Note: the PDK is modified. The flow below ran on IHP SG13G2 with a modified .lib file, in which the cells' delays, pin capacitances and power were randomly rescaled. The results are therefore not those of the original IHP SG13G2. The other PDK files (.lef, .gds, wire RC) are unchanged.

**config.mk**
```make
export PLATFORM = ihp-sg13g2
export DESIGN_NAME = seq_divider_4bit
export DESIGN_NICKNAME = d
export VERILOG_FILES = /design/src/rtl/seq_divider_4bit.sv
export SDC_FILE = /design/constraint.sdc
export NUM_CORES = 1
export LEC_CHECK = 0
export ABC_AREA = 1
export BUFFER_PORTS_ARGS = -buffer_cell sg13g2_buf_2
export CAP_MARGIN = 20
export CORE_MARGIN = 22
export CORE_UTILIZATION = 56
export CTS_CLUSTER_DIAMETER = 200
export CTS_CLUSTER_SIZE = 5
export DETAILED_ROUTE_END_ITERATION = 10
export HOLD_SLACK_MARGIN = 0.03
export LIB_FILES = /design/modified/sg13g2_stdcell_typ_1p20V_25C.lib
export PLACE_DENSITY = 0.89
export SYNTH_ARGS = -nofsm -noshare
export SYNTH_HDL_FRONTEND = slang
export SYNTH_SLANG_ARGS = --single-unit
```
**constraint.sdc**
```tcl
create_clock -name clk -period 1 [get_ports clk]
set_clock_uncertainty 0.15 [all_clocks]
set_input_delay 0.1 -clock clk [delete_from_list [all_inputs] [get_ports clk]]
set_output_delay 0.1 -clock clk [all_outputs]
set_load 0.1 [all_outputs]
```
**src/rtl/seq_divider_4bit.sv**
```systemverilog
// Multi-cycle restoring divider with start/busy/done handshake, one trial subtraction per clock.
// Define DIV_SIGNED_EN to treat operands as two's complement (results truncate toward zero).
module seq_divider_4bit #(
   parameter int WIDTH = 4
) (
   input  logic             clk,
   input  logic             rst,
   input  logic             start,
   input  logic [WIDTH-1:0] dividend,
   input  logic [WIDTH-1:0] divisor,
   output logic             busy,
   output logic             done,
   output logic [WIDTH-1:0] quotient,
   output logic [WIDTH-1:0] remainder,
   output logic             div_by_zero
);

   localparam int CW = $clog2(WIDTH + 1);

   // ZDIV is a one-cycle resolve step for divide-by-zero; busy stays low through it
   typedef enum logic [1:0] {IDLE, CALC, ZDIV, DONE} state_t;

   state_t           state_q, state_d;
   logic [CW-1:0]    cnt_q, cnt_d;
   logic [WIDTH-1:0] p_q, p_d;
   logic [WIDTH-1:0] d_q, d_d;
   logic [WIDTH-1:0] v_q, v_d;
   logic             busy_q, busy_d;
   logic             done_q, done_d;
   logic [WIDTH-1:0] quotient_q, quotient_d;
   logic [WIDTH-1:0] remainder_q, remainder_d;
   logic             dbz_q, dbz_d;

   logic [WIDTH-1:0] p_shift, d_shift, iter_p, iter_d;
   logic [WIDTH:0]   trial;

`ifdef DIV_SIGNED_EN
   logic quo_neg_q, quo_neg_d;
   logic rem_neg_q, rem_neg_d;

   function automatic logic [WIDTH-1:0] magnitude(input logic [WIDTH-1:0] x);
      return x[WIDTH-1] ? -x : x;
   endfunction

   function automatic logic [WIDTH-1:0] apply_sign(input logic [WIDTH-1:0] x, input logic neg);
      return neg ? -x : x;
   endfunction
`endif

   always_comb begin
      state_d     = state_q;
      cnt_d       = cnt_q;
      p_d         = p_q;
      d_d         = d_q;
      v_d         = v_q;
      busy_d      = busy_q;
      done_d      = 1'b0;
      quotient_d  = quotient_q;
      remainder_d = remainder_q;
      dbz_d       = dbz_q;
`ifdef DIV_SIGNED_EN
      quo_neg_d   = quo_neg_q;
      rem_neg_d   = rem_neg_q;
`endif

      // Borrow out of the widened trial subtraction decides the quotient bit
      p_shift = {p_q[WIDTH-2:0], d_q[WIDTH-1]};
      d_shift = {d_q[WIDTH-2:0], 1'b0};
      trial   = {1'b0, p_shift} - {1'b0, v_q};
      if (trial[WIDTH]) begin
         iter_p = p_shift;
         iter_d = d_shift;
      end else begin
         iter_p = trial[WIDTH-1:0];
         iter_d = d_shift | WIDTH'(1);
      end

      case (state_q)
         IDLE: begin
            if (start) begin
               dbz_d = 1'b0;
               p_d   = '0;
               cnt_d = '0;
               if (divisor == '0) begin
                  d_d     = dividend;
                  v_d     = '0;
                  state_d = ZDIV;
               end else begin
`ifdef DIV_SIGNED_EN
                  d_d       = magnitude(dividend);
                  v_d       = magnitude(divisor);
                  quo_neg_d = dividend[WIDTH-1] ^ divisor[WIDTH-1];
                  rem_neg_d = dividend[WIDTH-1];
`else
                  d_d       = dividend;
                  v_d       = divisor;
`endif
                  busy_d  = 1'b1;
                  state_d = CALC;
               end
            end
         end
         CALC: begin
            p_d   = iter_p;
            d_d   = iter_d;
            cnt_d = cnt_q + CW'(1);
            if (cnt_q == CW'(WIDTH - 1)) begin
               busy_d  = 1'b0;
               done_d  = 1'b1;
               state_d = DONE;
`ifdef DIV_SIGNED_EN
               quotient_d  = apply_sign(iter_d, quo_neg_q);
               remainder_d = apply_sign(iter_p, rem_neg_q);
`else
               quotient_d  = iter_d;
               remainder_d = iter_p;
`endif
            end
         end
         ZDIV: begin
            quotient_d  = '1;
            remainder_d = d_q;
            dbz_d       = 1'b1;
            done_d      = 1'b1;
            state_d     = DONE;
         end
         DONE: begin
            state_d = IDLE;
         end
         default: begin
            state_d = IDLE;
         end
      endcase
   end

   always_ff @(posedge clk or posedge rst) begin
      if (rst) begin
         state_q     <= IDLE;
         cnt_q       <= '0;
         p_q         <= '0;
         d_q         <= '0;
         v_q         <= '0;
         busy_q      <= 1'b0;
         done_q      <= 1'b0;
         quotient_q  <= '0;
         remainder_q <= '0;
         dbz_q       <= 1'b0;
`ifdef DIV_SIGNED_EN
         quo_neg_q   <= 1'b0;
         rem_neg_q   <= 1'b0;
`endif
      end else begin
         state_q     <= state_d;
         cnt_q       <= cnt_d;
         p_q         <= p_d;
         d_q         <= d_d;
         v_q         <= v_d;
         busy_q      <= busy_d;
         done_q      <= done_d;
         quotient_q  <= quotient_d;
         remainder_q <= remainder_d;
         dbz_q       <= dbz_d;
`ifdef DIV_SIGNED_EN
         quo_neg_q   <= quo_neg_d;
         rem_neg_q   <= rem_neg_d;
`endif
      end
   end

   assign busy        = busy_q;
   assign done        = done_q;
   assign quotient    = quotient_q;
   assign remainder   = remainder_q;
   assign div_by_zero = dbz_q;

endmodule

```
**ihp-sg13g2_excerpts/config.mk**
```make
# Some lines of ihp-sg13g2/config.mk
# A value set with ?= is a default, which the design's own settings replace.
export DONT_USE_CELLS += \
sg13g2_lgcp_1 \
sg13g2_sighold \
sg13g2_slgcp_1 \
sg13g2_dfrbp_2
export IO_PLACER_V ?= Metal2
export IO_PLACER_H ?= Metal3
export MIN_ROUTING_LAYER    ?= Metal2
export MAX_ROUTING_LAYER    ?= Metal5
```
**ihp-sg13g2_excerpts/tech.lef**
```lef
# Some lines of ihp-sg13g2/lef/sg13g2_tech.lef
LAYER Metal2
  TYPE ROUTING ;
  DIRECTION VERTICAL ;
  PITCH 0.48 ;
  WIDTH 0.20 ;
END Metal2
LAYER Metal3
  TYPE ROUTING ;
  DIRECTION HORIZONTAL ;
  PITCH 0.42 ;
  WIDTH 0.20 ;
END Metal3
LAYER Metal4
  TYPE ROUTING ;
  DIRECTION VERTICAL ;
  PITCH 0.48 ;
  WIDTH 0.20 ;
END Metal4
LAYER Metal5
  TYPE ROUTING ;
  DIRECTION HORIZONTAL ;
  PITCH 0.42 ;
  WIDTH 0.20 ;
END Metal5
# Some lines of ihp-sg13g2/lef/sg13g2_stdcell.lef
SITE CoreSite
  CLASS CORE ;
  SIZE 0.48 BY 3.78 ;
END CoreSite
```
**ihp-sg13g2_excerpts/setRC.tcl**
```tcl
# Some lines of ihp-sg13g2/setRC.tcl
# kohm/um and pF/um, for estimates until the routed wires are extracted.
set_layer_rc -layer Metal2 -resistance 2.53519E-03 -capacitance 1.69121E-04
set_layer_rc -layer Metal3 -resistance 1.54329E-03 -capacitance 1.82832E-04
set_layer_rc -layer Metal4 -resistance 6.31424E-04 -capacitance 1.66454E-04
set_layer_rc -layer Metal5 -resistance 6.84051E-04 -capacitance 8.57431E-05
set_wire_rc -signal -resistance 2.07259E-03 -capacitance 1.73072E-04
set_wire_rc -clock -resistance 2.48603E-03 -capacitance 1.44812E-04
```
**ihp-sg13g2_excerpts/modified/cells.lib**
```liberty
/* modified .lib: these are not the original PDK's values */
/* Excerpt of the modified library that the flow read. Cells: for some kinds of gate, the type with
   the most instances after synthesis of the first run. Some cells of the worst setup path after
   synthesis of the first run are included. Delay tables are given for some arcs of that path, cut
   to the rows and columns near its slews and loads. Of an arc's conditions, only those that set its
   delay on the path are kept. The other tables are samples, cut to their first index points.
   Everything else is left out. */
/* /design/modified/sg13g2_stdcell_typ_1p20V_25C.lib (modified) */
library (sg13g2_stdcell_typ_1p20V_25C) {
  delay_model : table_lookup;
  capacitive_load_unit (1,pf);
  leakage_power_unit : "1pW";
  time_unit : "1ns";
  voltage_unit : "1V";
  nom_voltage : 1.2;
  power_lut_template (POWER_7x7ds1) {
    variable_1 : input_transition_time;
    variable_2 : total_output_net_capacitance;
  }
  lu_table_template (TIMING_DELAY_7x7ds1) {
    variable_1 : input_net_transition;
    variable_2 : total_output_net_capacitance;
  }
  power_lut_template (passive_POWER_7x1ds1) {
    variable_1 : input_transition_time;
  }
  cell (sg13g2_a21oi_1) {
    area : 9.072;
    cell_leakage_power : 113.332;
    pin (Y) {
      direction : "output";
      function : "!((A1*A2)+B1)";
      timing () {
        related_pin : "A1";
        timing_sense : negative_unate;
        timing_type : combinational;
        cell_rise (TIMING_DELAY_7x7ds1) {
          index_1 ("0.0186, 0.0966");
          index_2 ("0.001, 0.0234");
          values ( \
            "0.0328371, 0.125092", \
            "0.0508535, 0.147813" \
          );
        }
      }
      internal_power () {
        related_pin : "B1";
        rise_power (POWER_7x7ds1) {
          index_1 ("0.0186, 0.0966, 0.174");
          index_2 ("0.001, 0.0234, 0.039");
          values ( \
            "0.00167563, 0.00200996, 0.00197912", \
            "0.00163122, 0.00182401, 0.00185989", \
            "0.00174628, 0.00176681, 0.00181127" \
          );
        }
      }
    }
    pin (A1) {
      direction : "input";
      capacitance : 0.00295364;
    }
    pin (A2) {
      direction : "input";
      capacitance : 0.0029885;
    }
    pin (B1) {
      direction : "input";
      capacitance : 0.00282072;
    }
  }
  cell (sg13g2_and2_1) {
    area : 9.072;
    cell_leakage_power : 86.6943;
    pin (X) {
      direction : "output";
      function : "(A*B)";
      timing () {
        related_pin : "A";
        timing_sense : positive_unate;
        timing_type : combinational;
        cell_rise (TIMING_DELAY_7x7ds1) {
          index_1 ("0.0186, 0.0966, 0.174");
          index_2 ("0.001, 0.0234, 0.039");
          values ( \
            "0.0450823, 0.0918558, 0.121574", \
            "0.0669713, 0.114407, 0.144073", \
            "0.0813355, 0.129333, 0.159153" \
          );
        }
      }
    }
    pin (A) {
      direction : "input";
      capacitance : 0.00241543;
    }
    pin (B) {
      direction : "input";
      capacitance : 0.00240931;
    }
  }
  cell (sg13g2_buf_4) {
    area : 14.5152;
    cell_leakage_power : 222.654;
    pin (X) {
      direction : "output";
      function : "A";
      timing () {
        related_pin : "A";
        timing_sense : positive_unate;
        timing_type : combinational;
        cell_rise (TIMING_DELAY_7x7ds1) {
          index_1 ("0.0186, 0.0966");
          index_2 ("0.001, 0.0936");
          values ( \
            "0.0623592, 0.128895", \
            "0.0990546, 0.166632" \
          );
        }
      }
    }
    pin (A) {
      direction : "input";
      capacitance : 0.00381321;
    }
  }
  cell (sg13g2_dfrbpq_1) {
    area : 48.9888;
    cell_leakage_power : 423.728;
    pin (Q) {
      direction : "output";
      function : "IQ";
      timing () {
        related_pin : "CLK";
        timing_sense : non_unate;
        timing_type : rising_edge;
        cell_rise (TIMING_DELAY_7x7ds1) {
          index_1 ("0.0186, 0.0966, 0.174");
          index_2 ("0.0234, 0.039");
          values ( \
            "0.141796, 0.169518", \
            "0.166209, 0.194006", \
            "0.18256, 0.210349" \
          );
        }
      }
    }
    pin (CLK) {
      direction : "input";
      capacitance : 0.00296356;
      internal_power () {
        rise_power (passive_POWER_7x1ds1) {
          index_1 ("0.0186, 0.0966");
          values ( \
            "0.0113782, 0.0109803" \
          );
        }
      }
    }
    pin (D) {
      direction : "input";
      capacitance : 0.00151899;
    }
    pin (RESET_B) {
      direction : "input";
      capacitance : 0.00544273;
    }
    ff (IQ,IQN) {
      clear : "RESET_B'";
      clocked_on : "CLK";
      next_state : "D";
    }
  }
  cell (sg13g2_inv_1) {
    area : 5.4432;
    cell_leakage_power : 70.5636;
    pin (Y) {
      direction : "output";
      function : "!(A)";
    }
    pin (A) {
      direction : "input";
      capacitance : 0.00278143;
    }
  }
  cell (sg13g2_inv_8) {
    area : 18.144;
    pin (Y) {
      direction : "output";
      function : "!(A)";
      timing () {
        related_pin : "A";
        timing_sense : negative_unate;
        timing_type : combinational;
        cell_fall (TIMING_DELAY_7x7ds1) {
          index_1 ("0.0186, 0.0966");
          index_2 ("0.001, 0.1872");
          values ( \
            "0.0122716, 0.0556821", \
            "0.0239353, 0.0907722" \
          );
        }
      }
    }
    pin (A) {
      direction : "input";
      capacitance : 0.0217772;
    }
  }
  cell (sg13g2_mux2_1) {
    area : 18.144;
    cell_leakage_power : 270.973;
    pin (X) {
      direction : "output";
      function : "(!S*A0)+(S*A1)";
      timing () {
        related_pin : "A0";
        timing_sense : positive_unate;
        timing_type : combinational;
        cell_rise (TIMING_DELAY_7x7ds1) {
          index_1 ("0.0186, 0.0966, 0.174");
          index_2 ("0.001, 0.0234");
          values ( \
            "0.0660981, 0.125182", \
            "0.0958103, 0.155173", \
            "0.116029, 0.176139" \
          );
        }
      }
    }
    pin (A0) {
      direction : "input";
      capacitance : 0.00261372;
    }
    pin (A1) {
      direction : "input";
      capacitance : 0.00271153;
    }
    pin (S) {
      direction : "input";
      capacitance : 0.00474729;
    }
  }
  cell (sg13g2_nand2_1) {
    area : 7.2576;
    cell_leakage_power : 75.5584;
    pin (Y) {
      direction : "output";
      function : "!(A*B)";
      internal_power () {
        related_pin : "B";
        rise_power (POWER_7x7ds1) {
          index_1 ("0.0186, 0.0966, 0.174");
          index_2 ("0.001, 0.0234, 0.039");
          values ( \
            "0.00230178, 0.00247588, 0.00244675", \
            "0.00212177, 0.00231524, 0.00232138", \
            "0.00225905, 0.00224248, 0.00228626" \
          );
        }
      }
    }
    pin (A) {
      direction : "input";
      capacitance : 0.00259734;
    }
    pin (B) {
      direction : "input";
      capacitance : 0.00268031;
    }
  }
  cell (sg13g2_nand3b_1) {
    area : 12.7008;
    pin (Y) {
      direction : "output";
      function : "!(!A_N*B*C)";
      timing () {
        related_pin : "A_N";
        timing_sense : positive_unate;
        timing_type : combinational;
        cell_rise (TIMING_DELAY_7x7ds1) {
          index_1 ("0.0186, 0.0966");
          index_2 ("0.001, 0.0234");
          values ( \
            "0.048319, 0.10516", \
            "0.0777454, 0.135143" \
          );
        }
      }
    }
    pin (A_N) {
      direction : "input";
      capacitance : 0.0020003;
    }
    pin (B) {
      direction : "input";
      capacitance : 0.00267578;
    }
    pin (C) {
      direction : "input";
      capacitance : 0.00269086;
    }
  }
  cell (sg13g2_nor2_1) {
    area : 7.2576;
    cell_leakage_power : 86.2404;
    pin (Y) {
      direction : "output";
      function : "!(A+B)";
      timing () {
        related_pin : "B";
        timing_sense : negative_unate;
        timing_type : combinational;
        cell_rise (TIMING_DELAY_7x7ds1) {
          index_1 ("0.0186, 0.0966");
          index_2 ("0.001, 0.0234");
          values ( \
            "0.0350893, 0.166205", \
            "0.0577351, 0.201156" \
          );
        }
      }
    }
    pin (A) {
      direction : "input";
      capacitance : 0.00322312;
    }
    pin (B) {
      direction : "input";
      capacitance : 0.0030942;
    }
  }
  cell (sg13g2_o21ai_1) {
    area : 9.072;
    cell_leakage_power : 158.3;
    pin (Y) {
      direction : "output";
      function : "!((A1+A2)*B1)";
      timing () {
        related_pin : "B1";
        timing_sense : negative_unate;
        timing_type : combinational;
        when : "(!A1 * A2)";
        cell_rise (TIMING_DELAY_7x7ds1) {
          index_1 ("0.0186, 0.0966");
          index_2 ("0.001, 0.0234");
          values ( \
            "0.0222796, 0.0882835", \
            "0.0424932, 0.125168" \
          );
        }
      }
    }
    pin (A1) {
      direction : "input";
      capacitance : 0.0034727;
    }
    pin (A2) {
      direction : "input";
      capacitance : 0.00344082;
    }
    pin (B1) {
      direction : "input";
      capacitance : 0.00330592;
    }
  }
  cell (sg13g2_xnor2_1) {
    area : 14.5152;
    cell_leakage_power : 196.715;
    pin (Y) {
      direction : "output";
      function : "!(A^B)";
      timing () {
        related_pin : "A";
        timing_sense : non_unate;
        timing_type : combinational;
        cell_rise (TIMING_DELAY_7x7ds1) {
          index_1 ("0.0186, 0.0966");
          index_2 ("0.001, 0.0234");
          values ( \
            "0.0549401, 0.188279", \
            "0.0827572, 0.220769" \
          );
        }
      }
    }
    pin (A) {
      direction : "input";
      capacitance : 0.00460987;
    }
    pin (B) {
      direction : "input";
      capacitance : 0.00417241;
    }
  }
}
```
The following results are with the modified .lib, not the original.
======== Word level (Yosys, flattened, before mapping) ========
Cells that the tools add are included.
storage, ports and cells
  flip-flop bits (word level) ............. 27
  input port bits ......................... 11
  output and inout bits ................... 11
  word-level logic and storage cells ...... 55
operators by class
  add/sub/neg operators ................... 2
  equal/unequal tests ..................... 7
  muxes and demuxes ....................... 25
  reductions and logical operators ........ 11
operators with widths
  cell                                                  number
  one-hot mux 4 bit (2 select lines)                    3
  two-way mux 4 bit                                     5
  one-hot mux 3 bit (2 select lines)                    2
  AND reduction 2 bit                                   5
  one-hot mux 2 bit (4 select lines)                    1
  two-way mux 1 bit                                     6
  two-way mux 2 bit                                     3
  two-way mux 3 bit                                     2
  != test 2 bit (second input constant)                 3
  one-hot mux 1 bit (2 select lines)                    3
  nonzero test 2 bit                                    3
  subtractor 4 x 4 -> 5 bit                             1
  equality test 2 bit (second input constant)           2
  zero test 4 bit                                       1
  AND reduction 4 bit                                   1
  adder 3 x 1 -> 3 bit (second input constant)          1
  equality test 3 x 2 -> 1 bit (second input constant)  1
  equality test 2 x 1 -> 1 bit (second input constant)  1
  zero test 2 bit                                       1

======== Depth between registers and ports, before layout ========
Gate-level depths: netlist of the first run.
  depth in word-level cells ............... 4
  depth in mapped cells ................... 11
  depth with buffers taken out ............ 11

======== Worst setup path after synthesis of the first run ========
OpenSTA, ideal clock, no wires.
  path type ............................... flip-flop to flip-flop
  start point ............................. register state_q[0]
  end point ............................... register busy_q (netlist: busy)
  library setup time ...................... 80 ps
  data arrival time ....................... 586 ps
  data required time ...................... 770 ps
  setup slack ............................. 183 ps
  cell stages (with the launch flop) ...... 9
  path buffers ............................ 1
  clock period less this slack ............ 817 ps
  cells stage by stage .................... dfrbpq_1 -> inv_4 -> nor2_1 -> buf_4 -> inv_8 -> nor2_2 -> nand3b_1 -> nand2_1 -> o21ai_1
between the ends
  word-level cells in the longest chain between the ends .. 3
  elaborated cells on any way between the ends .. 8
  classes of those cells .................. 4 x eq/ne; 1 x mux; 3 x reduce/logical
ends and longest elaborated chain
  item                                                                    RTL line  RTL
  start: declaration                                                      23        state_t state_q, state_d;
  start signal: assignment                                                153       state_q <= state_d;
  equality test 2 x 1 -> 1 bit / zero test 2 bit (equally long branches)  78        case (state_q)
  != test 2 bit (no line) / nonzero test 2 bit (equally long branches)    --
  AND reduction 4 bit (no line)                                           --
  end signal: assignment                                                  158       busy_q <= busy_d;
  end: declaration                                                        28        logic busy_q, busy_d;
Parallel ways exist; a longest one is shown, timed or not.
A chain may end at the register's enable or synchronous reset.

======== Final worst setup path of the first run ========
  start point ............................. input port divisor[0]
  end point ............................... register busy_q (netlist: busy)
between the ends
  word-level cells in the longest chain between the ends .. 3
ends and longest elaborated chain
  item                           RTL line  RTL
  start: declaration             10        input logic [WIDTH-1:0] divisor,
  zero test 4 bit                84        if (divisor == '0) begin
  != test 2 bit (no line)        --
  AND reduction 4 bit (no line)  --
Every way passes these cells.

======== Use of the excerpt's cells after synthesis of the first run ========
instances and area
  cell              number  total area (µm²)
  dfrbpq_1          27      1322.7
  nand2_1           19      137.9
  a21oi_1           18      163.3
  inv_1             18      98.0
  nor2_1            13      94.3
  o21ai_1           9       81.6
  mux2_1            4       72.6
  xnor2_1           2       29.0
  inv_8             1       18.1
  buf_4             1       14.5
  nand3b_1          1       12.7
  and2_1            1       9.1
  other types (14)  36      380.9
  total             150     2434.8

======== Worst setup path after synthesis of the first run, arc by arc ========
OpenSTA, ideal clock, no wires.
launch
  path type ............................... flip-flop to flip-flop
  clock arrival at the launching flip-flop .. 0.0000 ns
arcs
  cell      arc     transitions  input slew (ns)  load capacitance (pF)  arc delay (ns)  arrival at the output (ns)
  dfrbpq_1  CLK->Q  rise->rise   0.0000           0.0239                 0.1369          0.1369
  inv_4     A->Y    rise->fall   0.0674           0.0082                 0.0245          0.1615
  nor2_1    B->Y    fall->rise   0.0160           0.0068                 0.0680          0.2294
  buf_4     A->X    rise->rise   0.0742           0.0490                 0.1234          0.3528
  inv_8     A->Y    rise->fall   0.0582           0.0206                 0.0240          0.3769
  nor2_2    A->Y    fall->rise   0.0160           0.0078                 0.0583          0.4351
  nand3b_1  A_N->Y  rise->rise   0.0525           0.0063                 0.0745          0.5096
  nand2_1   A->Y    rise->fall   0.0497           0.0032                 0.0433          0.5530
  o21ai_1   B1->Y   fall->rise   0.0541           0.0015                 0.0331          0.5861
end of the path
  data arrival time ....................... 0.5861 ns
  data required time ...................... 0.7695 ns
  setup slack ............................. 0.1834 ns

The following results are with the modified .lib, not the original.
==> results_dict.tcl, run 1 <==
set metrics [dict create \
    outcome "finished with violations" \
    violations "negative hold slack" \
    worst_slew_margin_rel 0.914 \
    antenna_left 0 \
    crit_type "in2reg" \
    dp_slack_ns 0.0431 \
    swShare 0.406 \
    worst_pin_slew_ns 0.215 \
    hpwl_microns 3570 \
    grt_usage 0.0554 \
    hold_path_class "in2reg" \
    power_mw 5.59 \
    hold_buffers 8 \
    required_ns 0.95 \
    initial_core_util 0.576 \
    r2r_cells 8 \
    cp_max_fo 2 \
    startpoint_type "primary input" \
    final_cell_mix "buf_2 (29), dfrbpq_1 (26), inv_1 (19)" \
    root_buffer "buf_2" \
    routed_wl_microns 4600 \
    synth_area_leaders "dfrbpq_1 (54%), a21oi_1 (6.7%), nand2_1 (5.7%)" \
    drc 0 \
    p_per_area_nw_per_um2 1940 \
    nets 206 \
    die_w_microns 110 \
    cp_cell_sequence "dlygate4sd3_1 -> buf_2 -> nor4_1 -> nand3_1 -> nand3b_1 -> nand2_1 -> o21ai_1" \
    synth_area_sq_um 2430 \
    drv_fanout 0 \
    cp_slowest_cell "dlygate4sd3_1" \
    critPathArrivalTime_ns 0.90 \
    final_common_cell "buf_2" \
    synth-seq-area-share 0.543 \
    fin_area_sq_um 2880 \
    power.share.clock 0.062 \
    r2r_start "state_q[0]" \
    min_path_cells 2 \
    leakagePower_nw 75.5 \
    irDropWorstVdd_uv 15600 \
    post_dp_cell_area_sq_um 2680 \
    cts_tree "built" \
    vias 1185 \
    synth.avg_cell_area_sq_um 16.2 \
    initialDrtViolationCount 121 \
    synth_top_area_share 0.543 \
    critical_path.endpoint_type "flip-flop" \
    die-area_sq_um 12100 \
    numCtsBuffers 5 \
    dpl.cell_count 179 \
    setup-violations-final 0 \
    drv_cap 0 \
    hold_start "divisor[3]" \
    grt_pass1_wl_microns 7320 \
    p_sw_mw 2.27 \
    vias_per_cell 6.11 \
    final_max_slew_viol_count 0 \
    p_comb_frac 0.482 \
    fmax_mhz 1050 \
    grt_pass1_vias 1164 \
    intPower_mw 3.32 \
    clk_latency_ns 0.18 \
    r2r_slack_ns 0.07 \
    gp_congestion 0.501 \
    fp-row-count 17 \
    htree_levels 2 \
    rr_endpoint "busy" \
    max-clock-path-buffers 2 \
    taps 0 \
    fin_crit_sh 0.956 \
    synth_nets 161 \
    synth-seq-cells 27 \
    hold_slack_ns -0.0650 \
    core_area_sq_um 4230 \
    p_seq_frac 0.456 \
    layout_min_cycle_time_ns 0.956 \
    drt-wirelength-per-cell_microns 23.7 \
    ys_types 26 \
    ys_warn_count 1 \
    drive_above_1_share 0.247 \
    num_io_pins 22 \
    die_h_microns 110 \
    synth_flop_cell "dfrbpq_1" \
    endpoint "busy" \
    antenna_found_initial 0 \
    postLayoutSetupSlackWorst_ns 0.0436 \
    finalHoldViolCount 3 \
    cts.sinks 27 \
    diodes 0 \
    finalNonFillerCells 194 \
    worst_path_largest_cell_delay_ns 0.32 \
    clkTransAtPathRegs_ns 0.07 \
    portBuffers 21 \
    area_growth_pct 18.3 \
    startpoint "divisor[0]" \
    synth_cells 150 \
    synth_area_leader_cell "dfrbpq_1" \
    first_pass_iters 4 \
    overflow 0 \
    grt_max_degree 9 \
]
kinds of logic after synthesis:
| family | Yosys count | share of synthesized area |
|---|---|---|
| AOI/OAI and AO/OA | 37 | 0.153 |
| xor gates and xnor gates | 3 | 0.0179 |
| muxes | 4 | 0.0298 |
| buffers and inverters | 26 | 0.0753 |
| DFF | 27 | 0.543 |
| and+or+nand+nor | 53 | 0.181 |
critical path: cells and delay by family:
family / cells / cell delay [ns]
AOI/OAI and AO/OA: 1 / 0.04
and+or+nand+nor: 4 / 0.38
buffers and inverters: 2 / 0.39
metrics by stage:
step	utilization	hold WS (ns)	setup TNS, ns
after global placement	0.634	0.0374	0
final	0.682	-0.0650	0
after CTS	0.677	-0.0728	0
after global routing	0.682	-0.0865	-0.00521
after detailed placement	0.634	0.0388	0
after floorplan	-	0.0289	0
cell type report:
cell class	count	area, sq um
Fill cell	207	1340
Sequential cell	27	1320
Multi-Input combinational cell	97	940
Timing Repair Buffer	40	406
Inverter	24	160
Clock buffer	5	45.4
Clock inverter	1	5.44
power groups by stage:
stage	Sequential (mW)	Clock (mW)	Combinational, mW
5_1_grt	2.60	0.389	2.91
3_5_place_dp	2.58	0	2.60
6_report	2.55	0.346	2.70
4_1_cts	2.54	0.355	2.65
3_3_place_gp	2.55	0	2.52
2_1_floorplan	3.22	0	1.32
synth_stat cells, types with 3 or more instances:
cell type,n
nand2_1,19
inv_2,3
a21o_1,4
nor2_1,13
a21oi_1,18
inv_1,18
a22oi_1,3
dfrbpq_1,27
nor2_2,3
nand3_1,7
nand2_2,4
o21ai_1,9
a21oi_2,3
mux2_1,4
sequential cells by signal (all words and copies together) (netlist names):
register and count:
d_q 4, quotient 4, remainder 4, v_q 4
cnt_q 3, p_q 3, state_q 2, busy 1
div_by_zero 1, done 1
how the worst min path moves through the flow:
stage              endpoint  slack (ns)
6_report             v_q[3]       -0.07
3_3_place_gp       cnt_q[1]        0.04
3_5_place_dp   remainder[2]        0.04
4_1_cts              v_q[3]       -0.07
5_1_grt              v_q[3]       -0.09
2_1_floorplan      cnt_q[1]        0.03
timing repair:
action                                  in CTS  in global routing
endpoints found under the setup margin       0                  9
setup buffers                                0                  1
resized for setup                            0                  4
hold endpoints to repair                    15                  4
metal layers:
| metal | vias to the layer above | wire length [microns] | global-route usage |
|---|---|---|---|
| Metal2 | 515 | 2360 | 0.147 |
| Metal1 | 600 | - | - |
| Metal3 | 70 | 1870 | 0.0826 |
| Metal4 | 0 | 372 | 0 |
| Metal5 | - | 0 | 0 |
(Power assumes the default switching activity.)
==> run 2, diff against run 1 <==
Settings changed: HOLD_SLACK_MARGIN 0.03 to default.
Clock period 1 ns to 1.05 ns, I/O delays scaled along.
The following results are with the modified .lib, not the original.
==> results_dict.tcl, run 2 (same netlist as run 1, synthesis figures left out) <==
set metrics [dict create \
    first_pass_iters 4 \
    setup-violations-final 0 \
    cts.sinks 27 \
    dp_slack_ns 0.102 \
    nets 209 \
    startpoint_type "primary input" \
    r2r_slack_ns 0.08 \
    htree_levels 2 \
    hpwl_microns 3620 \
    max-clock-path-buffers 2 \
    hold_path_class "reg2reg" \
    num_io_pins 22 \
    final_max_slew_viol_count 0 \
    r2r_cells 5 \
    hold_slack_ns 0.0545 \
    critical_path.endpoint_type "flip-flop" \
    vias_per_cell 6.03 \
    rr_endpoint "d_q[1]" \
    core_area_sq_um 4230 \
    antenna_found_initial 0 \
    fin_crit_sh 0.978 \
    cts_tree "built" \
    finalNonFillerCells 197 \
    numCtsBuffers 5 \
    critPathArrivalTime_ns 0.98 \
    vias 1187 \
    min_path_cells 2 \
    portBuffers 21 \
    area_growth_pct 19.7 \
    initialDrtViolationCount 76 \
    fp-row-count 17 \
    holdPathEnd "remainder[2]" \
    drv_fanout 0 \
    seq_area_sq_um 1320 \
    clk_latency_ns 0.19 \
    crit_type "in2reg" \
    root_buffer "buf_2" \
    overflow 0 \
    final_cell_mix "buf_2 (28), dfrbpq_1 (27), inv_1 (19), nand2_1 (19), a21oi_1 (18)" \
    dpl.cell_count 180 \
    setup_tns_ns 0 \
    fillers 196 \
    leakagePower_nw 76.1 \
    required_ns 1.00 \
    fmax_mhz 973 \
    layout_min_cycle_time_ns 1.03 \
    drive_above_1_share 0.223 \
    grt_pass1_wl_microns 7540 \
    worst_pin_slew_ns 0.248 \
    hold_start "remainder[2]" \
    drv_cap 0 \
    final_core_util 0.690 \
    postLayoutSetupSlackWorst_ns 0.0226 \
    antenna_left 0 \
    grt_usage 0.0576 \
    gp_congestion 0.496 \
    rsz0062_at_grt "no" \
    die_w_microns 110 \
    post_dp_cell_area_sq_um 2680 \
    final_common_cell "buf_2" \
    r2r_start "state_q[0]" \
    worst_slew_margin_rel 0.901 \
    grt_max_degree 9 \
    post-cts-setup-buffers 0 \
    initial_core_util 0.576 \
    fin_area_sq_um 2920 \
    outcome "complete, no violations" \
    grt_pass1_vias 1219 \
    die_h_microns 110 \
    diodes 0 \
    power_mw 5.30 \
    die-area_sq_um 12100 \
    drt-wirelength-per-cell_microns 23.7 \
    finalHoldViolCount 0 \
    routed_wl_microns 4670 \
    cp_max_fo 3 \
    irDropWorstVdd_uv 14100 \
    clkTransAtPathRegs_ns 0.07 \
    p_per_area_nw_per_um2 1820 \
    multi_input_area_sq_um 929 \
    drc 0 \
    taps 0 \
]
[run 2: cell count changes in the layout (fill, tap and decap cells not counted), sizes merged]
cell         previous run  this run
dlygate4sd3             8        11
[run 2: cell type report]
| class | instances | area share |
|---|---|---|
| Sequential cell | 27 | 0.454 |
| Multi-Input combinational cell | 97 | 0.319 |
| Timing Repair Buffer | 43 | 0.156 |
| Inverter | 24 | 0.0548 |
| Clock buffer | 5 | 0.0156 |
| Clock inverter | 1 | 0.00187 |
[run 2: routing by layer]
layer / share of wire / wire length [microns] / global-route usage
Metal2: 0.53 / 2490 / 0.154
Metal3: 0.42 / 1950 / 0.0853
Metal4: 0.049 / 228 / 0.000399
Metal5: 0 / 0 / 0
[run 2: critical path, cell delays in order]
cell and delay [ns]:
dlygate4sd3_1 0.32, buf_2 0.07, nor4_1 0.14, nand3_1 0.13, nand3b_1 0.09, nand2_1 0.07
o21ai_1 0.04
[run 2: worst max-delay path by stage]
stage | to | cells past startpoint | slack (ns) | from
after detailed placement | busy | 8 | 0.10 | state_q[0]
after global routing | busy | 8 | 0.01 | state_q[0]
after global placement | busy | 8 | 0.15 | state_q[0]
after CTS | busy | 7 | 0.07 | divisor[3]
final | busy | 7 | 0.02 | divisor[3]
after floorplan | busy | 8 | 0.23 | state_q[0]
[run 2: repair_timing]
action	in CTS	in global routing
hold endpoints to repair	12	0
setup endpoints to repair	0	1
gates resized for setup	0	1
hold buffers	11	0
[run 2: report_power, final]
group	switching, mW	internal (mW)
combinational	1.70	0.835
clock	0.211	0.124
sequential	0.227	2.20
total	2.14	3.15
